[src/rtl/cpu_types_pkg.sv]
// Shared processor types: the machine word and the instruction-cache FSM states.
package cpu_types_pkg;

  localparam int unsigned WORD_W = 32;

  typedef logic [WORD_W-1:0] word_t;

  typedef enum logic {
    IDLE  = 1'b0,
    FETCH = 1'b1
  } icache_state_t;

endpackage

[src/rtl/icache_frame_array.sv]
// Direct-mapped frame storage: one synchronous write port, one asynchronous read port.
// Only the valid bits are cleared by reset; tag and data come up undefined.
module icache_frame_array
  import cpu_types_pkg::*;
#(
  parameter int unsigned SETS  = 16,
  parameter int unsigned IDX_W = $clog2(SETS),
  parameter int unsigned TAG_W = 30 - IDX_W
) (
  input  logic             CLK,
  input  logic             nRST,
  input  logic             i_wen,
  input  logic [IDX_W-1:0] i_widx,
  input  logic [TAG_W-1:0] i_wtag,
  input  word_t            i_wdata,
  input  logic [IDX_W-1:0] i_ridx,
  output logic             o_rvalid,
  output logic [TAG_W-1:0] o_rtag,
  output word_t            o_rdata
);

  typedef struct packed {
    logic             valid;
    logic [TAG_W-1:0] tag;
    word_t            data;
  } frame_t;

  frame_t r_frames [SETS];

  // A fill overwrites the whole frame; reset only has to invalidate.
  always_ff @(posedge CLK) begin
    if (!nRST) begin
      for (int i = 0; i < int'(SETS); i++) begin
        r_frames[i].valid <= 1'b0;
      end
    end else if (i_wen) begin
      r_frames[i_widx] <= '{valid: 1'b1, tag: i_wtag, data: i_wdata};
    end
  end

  assign o_rvalid = r_frames[i_ridx].valid;
  assign o_rtag   = r_frames[i_ridx].tag;
  assign o_rdata  = r_frames[i_ridx].data;

endmodule

[src/rtl/icache_responder.sv]
// Read-only direct-mapped instruction cache responder: zero-latency hits,
// single-word refill from the memory controller on a miss.
module icache_responder
  import cpu_types_pkg::*;
#(
  parameter int unsigned SETS = 16
) (
  input  logic  CLK,
  input  logic  nRST,
  input  logic  imemREN,
  input  word_t imemaddr,
  output logic  ihit,
  output word_t imemload,
  output logic  iREN,
  output word_t iaddr,
  input  logic  iwait,
  input  word_t iload
);

  localparam int unsigned IDX_W = $clog2(SETS);
  localparam int unsigned TAG_W = 30 - IDX_W;

  icache_state_t    r_state;
  logic             r_iren;
  word_t            r_iaddr;

  logic [IDX_W-1:0] w_idx;
  logic [TAG_W-1:0] w_tag;
  logic             w_rvalid;
  logic [TAG_W-1:0] w_rtag;
  word_t            w_rdata;
  logic             w_hit;
  logic             w_fill;
  logic             w_unused;

  assign w_idx    = imemaddr[IDX_W+1:2];
  assign w_tag    = imemaddr[31:IDX_W+2];
  assign w_unused = &{1'b0, imemaddr[1:0]};

  // Hits are only answered from IDLE and never while reset is asserted.
  assign w_hit = nRST & imemREN & w_rvalid & (w_rtag == w_tag) & (r_state == IDLE);
  assign w_fill = (r_state == FETCH) & ~iwait;

  assign ihit     = w_hit;
  assign imemload = w_hit ? w_rdata : '0;
  assign iREN     = r_iren;
  assign iaddr    = r_iaddr;

  icache_frame_array #(
    .SETS  (SETS),
    .IDX_W (IDX_W),
    .TAG_W (TAG_W)
  ) u_frames (
    .CLK      (CLK),
    .nRST     (nRST),
    .i_wen    (w_fill),
    .i_widx   (r_iaddr[IDX_W+1:2]),
    .i_wtag   (r_iaddr[31:IDX_W+2]),
    .i_wdata  (iload),
    .i_ridx   (w_idx),
    .o_rvalid (w_rvalid),
    .o_rtag   (w_rtag),
    .o_rdata  (w_rdata)
  );

  // The memory read always runs to completion on the latched address.
  always_ff @(posedge CLK) begin
    if (!nRST) begin
      r_state <= IDLE;
      r_iren  <= 1'b0;
      r_iaddr <= '0;
    end else begin
      case (r_state)
        IDLE: begin
          if (imemREN && !w_hit) begin
            r_state <= FETCH;
            r_iren  <= 1'b1;
            r_iaddr <= {imemaddr[31:2], 2'b00};
          end else begin
            r_iren  <= 1'b0;
          end
        end
        FETCH: begin
          if (!iwait) begin
            r_state <= IDLE;
            r_iren  <= 1'b0;
          end
        end
        default: begin
          r_state <= IDLE;
          r_iren  <= 1'b0;
        end
      endcase
    end
  end

endmodule

[config.mk]
export PLATFORM = asap7
export DESIGN_NAME = icache_responder
export DESIGN_NICKNAME = d
export VERILOG_FILES = /design/src/rtl/cpu_types_pkg.sv /design/src/rtl/icache_frame_array.sv /design/src/rtl/icache_responder.sv
export SDC_FILE = /design/constraint.sdc
export NUM_CORES = 1
export LEC_CHECK = 0
export ABC_AREA = 1
export BUFFER_PORTS_ARGS = -buffer_cell BUFx2_ASAP7_75t_R
export CAP_MARGIN = 5
export CELL_PAD_IN_SITES_DETAIL_PLACEMENT = 0
export CELL_PAD_IN_SITES_GLOBAL_PLACEMENT = 1
export CORE_ASPECT_RATIO = 0.7
export CORE_UTILIZATION = 39
export CORNER = TC
export CTS_CLUSTER_SIZE = 30
export DETAILED_ROUTE_END_ITERATION = 8
export PLACE_DENSITY = 0.78
export SYNTH_ARGS = -nofsm -noshare
export SYNTH_HDL_FRONTEND = slang
export SYNTH_SLANG_ARGS = --single-unit
export TNS_END_PERCENT = 30
[constraint.sdc]
# times in ps, capacitances in fF
create_clock -name CLK -period 740 [get_ports CLK]
set_input_delay 185 -clock CLK [delete_from_list [all_inputs] [get_ports CLK]]
set_output_delay 185 -clock CLK [all_outputs]
set_load 2 [all_outputs]
==> results_dict.tcl, run 1 <==
set metrics [dict create \
    path_cells "BUFx12f -> INVx13 -> BUFx12f -> BUFx12f -> BUFx6f -> BUFx3 -> AOI211x1 -> NOR2x1 -> INVx1 -> NAND2x1 -> AOI21x1 -> NOR2x1 -> NAND2x1 -> NOR2x1 -> NAND3x1 -> NOR2x2 -> BUFx6f -> BUFx12f -> OA21x2 -> BUFx3" \
    synth_flop_cell "DFFHQNx1" \
    vias 47600 \
    start_kind "input port" \
    r2r_setup_slack_ps 289 \
    drt_wl_total_mm 16.6 \
    yosysTopAreaCellShare_pct 41.0 \
    slew-limit-headroom_pct -0.763 \
    synth_compound_area_share_pct 31.4 \
    r2r_end "u_frames.r_frames[14][27]" \
    path_clk_slew_ps 16 \
    whs_ps 52.7 \
    fin_skew_ps 12.2 \
    die_width_um 52.4 \
    hold_path_depth 1 \
    worstHoldStart "u_frames.r_frames[0][58]" \
    ys_types 31 \
    drv_cap 0 \
    tightest_slew_ps 322 \
    antennaDiodeCount 0 \
    drc 0 \
    via_per_inst 7.99 \
    r2r_cells 7 \
    hold_viol_final 0 \
    hold_path_class "register to register" \
    ys_seq_area_share_pct 41.0 \
    start_util_pct 39.3 \
    insertion_delay_ps 97 \
    grt_pass1_wl_mm 24.6 \
    slowest_stage "NAND2x1" \
    grt.overflow.total 0 \
    setup_viol 33 \
    power_mw 4.19 \
    ys_top_cells_by_area "DFFHQNx1 41%, AO21x1 19%, NOR2x1 13%" \
    cts-htree-levels 2 \
    numCtsBuffers 50 \
    synth_commonest_cells "1491 x AO21x1, 1010 x NOR2x1, 976 x DFFHQNx1" \
    post-route-period-util_pct 104 \
    nFillCells 8477 \
    period_needed_ps 768 \
    wire_per_inst_um 2.79 \
    synth-simple-area-share_pct 19.8 \
    status "finished with violations" \
    grt_max_degree 104 \
    p_per_area_mw_per_mm2 5650 \
    grtUsageTotal_pct 9.99 \
    syn_inst 5557 \
    synth_fa_ha_area_share_pct 0 \
    peakVddDrop_mv 3.13 \
    synth_area_um2 694 \
    ant_nets 0 \
    route.m3.wl_mm 7.58 \
    worstPathRequired_ps 555 \
    place_congestion 0.563 \
    root_buffer "BUFx16f" \
    synth.avg_cell_area_um2 0.125 \
    drt_iter0_markers 905 \
    die_area_mm2 0.00196 \
    crit_path_max_incr_delay_ps 25 \
    die_h_um 37.3 \
    area_delta_synth_final_pct 6.85 \
    synth_xor_xnor_area_share_pct 0.0231 \
    layout.nets 5597 \
    layout_setup_ws_ps -27.7 \
    hold_end "u_frames.r_frames[0][58]" \
    portBuffers 129 \
    cp_max_fo 7 \
    firstDrtPassIters 4 \
    yosysWarningCount 1 \
    final_max_slew_viol_count 9 \
    cts_tree "done" \
    fmax_mhz 1300 \
    drive_above_1_share_pct 13.6 \
    power_leakage_nw 643 \
    r2r_start "r_state" \
    cp.arrival_ps 583 \
    synth_comb_area_leader "compound AO/OA/AOI/OAI gates" \
    path_common_cell "BUFx12f" \
    post-place-ws_ps -49.1 \
    ios 134 \
    cts_sinks 976 \
    ys_seq_elements 976 \
    placementRows 130 \
    wl_m4_mm 1.66 \
    rsz0062_at_grt "true" \
    synth.most_common_cell "AO21x1" \
    critPathKind "input port to primary output" \
    async_flop_share_pct 0 \
    violations "slew limit, setup timing" \
    synth_top_cell_by_area "DFFHQNx1" \
    detailed_place_hpwl_mm 9.75 \
    critPathCaptureType "primary output" \
    coreArea_mm2 0.00177 \
    ctsLongestPathBuffers 3 \
    drt-m2-wl_mm 7.08 \
    grt_pass1_vias 41700 \
]
-- power breakdown --
part	internal (mW)	leakage (nW)	total (mW)	switching [mW]
sequential	1.92	213	2.07	0.152
combinational	0.399	387	0.772	0.372
clock	0.779	43.1	1.35	0.573
total	3.10	643	4.19	1.10
-- cell usage in the layout (no fill, tap or decap), types with 2 or more instances in the layout --
cell | synthesis | routed
AND2x2 | 121 | 121
AND2x4 | 8 | 8
AND3x1 | 50 | 50
AO21x1 | 1491 | 1491
AOI211x1 | 12 | 12
AOI21x1 | 392 | 392
BUFx10 | 0 | 13
BUFx12f | 1 | 28
BUFx16f | 0 | 9
BUFx2 | 407 | 110
BUFx24 | 0 | 50
BUFx3 | 34 | 165
BUFx4 | 4 | 2
BUFx4f | 24 | 17
BUFx6f | 28 | 94
BUFx8 | 0 | 2
DFFHQNx1 | 976 | 976
INVx1 | 306 | 305
INVx13 | 0 | 2
INVx3 | 0 | 8
INVx5 | 1 | 7
INVx6 | 0 | 3
INVx8 | 0 | 2
NAND2x1 | 247 | 243
NAND2x2 | 0 | 4
NAND3x1 | 14 | 14
NOR2x1 | 1010 | 1009
NOR2x2 | 28 | 29
NOR3x1 | 6 | 6
OA211x2 | 26 | 26
OA21x2 | 38 | 38
OAI21x1 | 280 | 280
OR2x2 | 16 | 16
OR3x1 | 29 | 29
TIELOx1 | 1 | 2
-- worst max-delay path by stage --
stage                            from           end  slack, ps  cells after the start
after floorplan           imemaddr[3]  imemload[22]         58                     15
after global placement    imemaddr[2]   imemload[2]        -49                     17
after detailed placement  imemaddr[2]   imemload[2]        -49                     17
after CTS                 imemaddr[3]  imemload[16]        -24                     20
after global routing      imemaddr[3]  imemload[16]        -44                     20
final                     imemaddr[3]  imemload[16]        -28                     20
-- layout make-up --
class / count / area [µm²] / area share (%)
Timing Repair inverter: 2 / 0.306 / 0.0413
Tap cell: 392 / 11.4 / 1.54
Tie cell: 2 / 0.0875 / 0.0118
Inverter: 309 / 14.0 / 1.89
Clock buffer: 73 / 25.5 / 3.43
Clock inverter: 19 / 2.08 / 0.281
Timing Repair Buffer: 417 / 48.0 / 6.47
Sequential cell: 976 / 285 / 38.4
Multi-Input combinational cell: 3771 / 356 / 48.0
-- registers in the layout, summed over array words and instances, names as in the netlist --
| name | flops |
|---|---|
| iREN | 1 |
| iaddr | 30 |
| r_state | 1 |
| u_frames.r_frames | 944 |
-- layer usage --
layer  vias up  global-route usage, %  part of all wire, %
M5           0                   1.37                  1.9
M4         230                   2.45                   10
M1       18200                      -                    -
M6           0                      0                    0
M2       26700                   25.6                   43
M7           -                      0                    0
M3        2457                   19.3                   46
-- per-stage QoR --
step	instance area (µm²)	setup TNS, ps	utilization (%)	std cells
3_3_place_gp	704	-1377	39.8	5831
4_1_cts	741	-641	41.9	5959
3_5_place_dp	704	-1406	39.8	5831
5_1_grt	742	-1311	41.9	5961
2_1_floorplan	694	0	-	5558
6_report	742	-727	41.9	5961
-- critical path, delay by kind of cell --
| family | cells | cell delay (ps) |
|---|---|---|
| buf+inv | 10 | 185 |
| simple gates | 7 | 139 |
| compound gates | 3 | 51 |
-- cell families after synthesis --
kind of cell | count (synthesis)
compound gates | 2240
simple gates | 1530
flops | 976
buf+inv | 809
xor+xnor | 1
other cells | 1
-- repair_timing --
action | 4_1_cts | 5_1_grt
setup buffers | 23 | 2
hold buffers | 0 | 0
setup endpoints to repair | 33 | 33
cloned | 13 | 0
pin swaps | 27 | 11
resized for setup | 80 | 20
No activity file was read; power rests on OpenSTA's default activity.
==> run 2, diff against run 1 <==
CTS_BUF_LIST = BUFx8_ASAP7_75t_R   (was not set)
==> run 2 against run 1 <==
The run still ends with slew limit, setup timing unresolved. Clock-buffer cell count rose by 67. Core utilization fell by 0.098 points. Hold slack got worse by 0.052 ps. Largest cell class unchanged. Non-clock buffer count fell by 10. Routed wire length rose by 0.10%. Sequential share of layout area rose by 0.090 points. Register-to-register slack got worse by 54 ps. Maximum frequency rose by 0.61%. Die area did not move. Power fell by 3.4%. Critical path type unchanged. Largest power group unchanged.
==> results_dict.tcl, run 2 (synthesis gave the netlist of run 1 again) <==
set metrics [dict create \
    status "finished with violations" \
    violations "slew limit, setup timing" \
    critPathCaptureType "primary output" \
    period_needed_ps 763 \
    largest_reg_flops 944 \
    hold_path_class "register to register" \
    ios 134 \
    wire_per_inst_um 2.75 \
    final_cell_mix "1491 x AO21x1, 1009 x NOR2x1, 976 x DFFHQNx1" \
    numCtsBuffers 109 \
    die_h_um 37.3 \
    via_per_inst 7.90 \
    drt_iter0_markers 869 \
    cts_tree "done" \
    root_buffer "BUFx8" \
    insertion_delay_ps 105 \
    grt_pass1_vias 42100 \
    start_util_pct 39.3 \
    area_delta_synth_final_pct 6.60 \
    drt_wl_total_mm 16.7 \
    top_register "u_frames.r_frames" \
    grt_max_degree 104 \
    grtUsageTotal_pct 10.1 \
    cp_max_fo 18 \
    p_per_area_mw_per_mm2 5480 \
    ff_latch_area_um2 285 \
    fin_skew_ps 9.26 \
    tightest_slew_ps 321 \
    place_congestion 0.563 \
    placementRows 130 \
    hold_viol_final 0 \
    drive_above_1_share_pct 14.3 \
    power_mw 4.05 \
    start_kind "input port" \
    ant_nets 0 \
    whs_ps 52.7 \
    final_max_slew_viol_count 4 \
    nFillCells 8536 \
    cts_sinks 976 \
    layout.nets 5647 \
    path_clk_slew_ps 15 \
    fin_util_pct 41.8 \
    die_width_um 52.4 \
    portBuffers 129 \
    setup_viol 33 \
    post-route-period-util_pct 103 \
    die_area_mm2 0.00196 \
    detailed_place_hpwl_mm 9.75 \
    worstPathRequired_ps 555 \
    final_common_cell "AO21x1" \
    fmax_mhz 1310 \
    rsz0062_at_grt "true" \
    peakVddDrop_mv 1.72 \
    cts-htree-levels 3 \
    grt_pass1_wl_mm 24.7 \
    power_leakage_nw 635 \
    layout_setup_ws_ps -23.1 \
    antennaDiodeCount 0 \
    ctsLongestPathBuffers 3 \
    grt.overflow.total 0 \
    multi_input_area_um2 356 \
    coreArea_mm2 0.00177 \
    critPathKind "input port to primary output" \
    firstDrtPassIters 4 \
    drc 0 \
    drv_cap 0 \
    slew-limit-headroom_pct -0.279 \
    cp.arrival_ps 578 \
    vias 47800 \
]
==> run 2: cell count changes in the layout (fill, tap and decap cells not counted), moves of 7 or more <==
cell / previous run / this run
BUFx8: 2 / 142
BUFx6f: 94 / 101
INVx5: 7 / 0
BUFx24: 50 / 2
INVx3: 8 / 1
BUFx10: 13 / 6
BUFx2: 110 / 98
BUFx4f: 17 / 7
INVx1: 305 / 345
INVx2: 0 / 8
==> run 2: path summary, 6_finish.rpt <==
check	start	to	slack, ps	depth (start not counted)
worst max-delay path	imemaddr[2]	imemload[16]	-23	18
worst min-delay path	u_frames.r_frames[0][58]	u_frames.r_frames[0][58]	53	1
worst max register to register	u_frames.r_frames[5][54]	iaddr[19]	235	17
worst min register to register	u_frames.r_frames[0][58]	u_frames.r_frames[0][58]	53	1
==> run 2: critical path, stage by stage <==
cell and delay, ps:
BUFx16f 17, BUFx6f 24, BUFx6f 24, BUFx3 28
AND2x2 23, INVx1 11, AOI21x1 13, AOI21x1 14
OAI21x1 11, AOI21x1 16, NOR2x1 20, NOR3x1 23
NAND3x1 27, NOR2x2 22, BUFx6f 26, BUFx12f 24
OA21x2 21, BUFx3 22
==> run 2: metal layers <==
metal	wire length, µm	track usage, %	vias up
M1	-	-	18400
M2	7080	25.8	26600
M3	7510	19.1	2537
M4	1700	2.71	312
M5	356	1.61	4
M6	8	0	0
M7	0	0	-
==> run 2: repair_timing <==
action,4_1_cts,5_1_grt
setup buffers,15,1
hold buffers,0,0
pin swaps,15,14
setup endpoints to repair,33,33
gates cloned,13,0
gates resized for setup,65,45
==> run 2: report_power, final <==
group	switching, mW	total (mW)	internal [mW]
Clock	0.560	1.21	0.650
Combinational	0.371	0.767	0.396
Sequential	0.151	2.07	1.92
Total	1.08	4.05	2.97
==> run 2: final cells by class <==
type | count | share of cell area [%]
multi-input cells | 3771 | 48.1
flip-flops and latches | 976 | 38.5
repair buffers | 407 | 6.30
clock buffers | 140 | 3.31
inverters | 309 | 1.89
well taps | 392 | 1.54
clock inverters | 52 | 0.345
repair inverters | 3 | 0.0571
tie cells | 2 | 0.0118
==> run 2: through the flow <==
step | area, µm² | setup slack (ps) | setup TNS [ps] | cells
3_5_place_dp | 704 | -49.1 | -1406 | 5831
5_1_grt | 740 | -34.9 | -967 | 6052
2_1_floorplan | 694 | 57.7 | 0 | 5558
3_3_place_gp | 704 | -48.8 | -1377 | 5831
6_report | 740 | -23.1 | -551 | 6052
4_1_cts | 738 | -17.8 | -411 | 6051
==> run 3, diff against run 2 <==
CTS_CLUSTER_SIZE = not set   (was 30)
PLACE_DENSITY = 0.72   (was 0.78)
==> run 3 against run 2 <==
The flow finishes with violations (setup timing). Largest power group unchanged. Final cell count fell by 0.17%. Hold slack got worse by 0.45 ps. Die area is the same. Power rose by 0.35%. Maximum frequency is 1.1% lower. First-iteration DRC count up 2.8%.
==> results_dict.tcl, run 3 (synthesis gave the netlist of run 1 again) <==
set metrics [dict create \
    ff_latch_area_um2 285 \
    rsz0062_at_grt "true" \
    die_area_mm2 0.00196 \
    slew-limit-headroom_pct 25.7 \
    cts_tree "done" \
    layout_setup_ws_ps -31.9 \
    drv_cap 0 \
    layout.nets 5628 \
    final_common_cell "AO21x1" \
    grt_pass1_wl_mm 24.8 \
    drive_above_1_share_pct 14.1 \
    coreArea_mm2 0.00177 \
    ant_nets 0 \
    insertion_delay_ps 105 \
    path_clk_slew_ps 16 \
    wire_per_inst_um 2.78 \
    power_leakage_nw 634 \
    top_register "u_frames.r_frames" \
    post-place-ws_ps -35.4 \
    start_util_pct 39.3 \
    p_per_area_mw_per_mm2 5500 \
    grt_pass1_vias 41300 \
    critPathKind "input port to primary output" \
    period_needed_ps 772 \
    root_buffer "BUFx8" \
    worstPathRequired_ps 555 \
    portBuffers 129 \
    critPathCaptureType "primary output" \
    fmax_mhz 1300 \
    cp.arrival_ps 587 \
    peakVddDrop_mv 1.71 \
    hold_viol_final 0 \
    vias 47300 \
    tightest_slew_ps 238 \
    largest_reg_flops 944 \
    multi_input_area_um2 356 \
    power_mw 4.07 \
    ctsLongestPathBuffers 3 \
    ios 134 \
    die_width_um 52.4 \
    hold_path_class "register to register" \
    placementRows 130 \
    status "finished with violations" \
    die_h_um 37.3 \
    detailed_place_hpwl_mm 9.64 \
    cts_sinks 976 \
    cp_max_fo 8 \
    fin_skew_ps 8.24 \
    firstDrtPassIters 4 \
    violations "setup timing" \
    final_max_slew_viol_count 0 \
    drt_wl_total_mm 16.8 \
    grt_max_degree 106 \
    grt.overflow.total 0 \
    start_kind "input port" \
    antennaDiodeCount 0 \
    drt_iter0_markers 893 \
    numCtsBuffers 110 \
    drc 0 \
    area_delta_synth_final_pct 6.51 \
    post-route-period-util_pct 104 \
    final_cell_mix "1491 x AO21x1, 1009 x NOR2x1, 976 x DFFHQNx1" \
    grtUsageTotal_pct 10.2 \
    cts-htree-levels 3 \
    setup_viol 33 \
    via_per_inst 7.83 \
    place_congestion 0.556 \
    nFillCells 8565 \
]
==> run 3: cell count changes in the layout (fill, tap and decap cells not counted), moves of 3 or more <==
cell and change:
BUFx3 -23, BUFx12f +6, INVx2 +5, INVx3 +4, BUFx6f +3, INVx11 +3
==> run 3: per-stage QoR <==
step | util (%) | setup TNS, ps | area [µm²] | hold slack (ps) | cells
floorplan | - | 0 | 694 | 49.8 | 5558
global placement | 39.7 | -943 | 702 | 51.4 | 5810
detailed placement | 39.7 | -845 | 702 | 51.9 | 5810
CTS | 41.8 | -400 | 739 | 52.0 | 6041
global route | 41.8 | -1197 | 739 | 52.9 | 6042
finish | 41.8 | -792 | 739 | 52.2 | 6042
==> run 3: where the power goes <==
group	total [mW]	internal (mW)	switching [mW]
logic	0.764	0.394	0.370
clock network	1.23	0.662	0.567
registers	2.07	1.92	0.150
total	4.07	2.98	1.09
==> run 3: critical path, cell delays in order <==
cell	delay [ps]
BUFx12f	15
BUFx12f	30
BUFx12f	21
AOI21x1	11
AOI21x1	15
OAI21x1	16
NAND2x1	20
NAND3x1	21
NAND2x1	22
NOR2x1	17
NAND2x1	19
NOR2x1	17
NAND2x1	26
NOR2x2	21
BUFx6f	27
BUFx12f	21
OA21x2	26
BUFx6f	20
==> run 3: metal layers <==
| metal | wire (µm) | track usage (%) | vias to the layer above |
|---|---|---|---|
| M4 | 1390 | 2.26 | 274 |
| M3 | 7550 | 19.1 | 2173 |
| M5 | 426 | 1.89 | 2 |
| M7 | 0 | 0 | - |
| M1 | - | - | 18300 |
| M6 | 3 | 0 | 0 |
| M2 | 7450 | 26.5 | 26500 |
==> run 3: timing repair <==
item	in CTS	in global routing
endpoints found under the setup margin	33	33
setup buffers	19	1
pin swaps	30	10
hold endpoints to repair	0	0
hold buffers	0	0
resized for setup	125	15
cloned	10	0
==> run 3: final timing paths <==
| check | startpoint | to | slack [ps] | cells past startpoint |
|---|---|---|---|---|
| max | imemaddr[3] | imemload[11] | -32 | 18 |
| min reg2reg | u_frames.r_frames[0][58] | u_frames.r_frames[0][58] | 52 | 1 |
| max reg2reg | r_state | u_frames.r_frames[12][33] | 285 | 7 |
| min | u_frames.r_frames[0][58] | u_frames.r_frames[0][58] | 52 | 1 |
==> run 3: cell type report <==
type | count | share of cell area, %
inverter | 309 | 1.88
clock inverter | 60 | 0.406
sequential | 976 | 38.5
timing repair inverter | 2 | 0.0513
tap | 392 | 1.55
multi-input combinational | 3771 | 48.1
timing repair buffer | 388 | 6.12
clock buffer | 142 | 3.36
tie | 2 | 0.0118
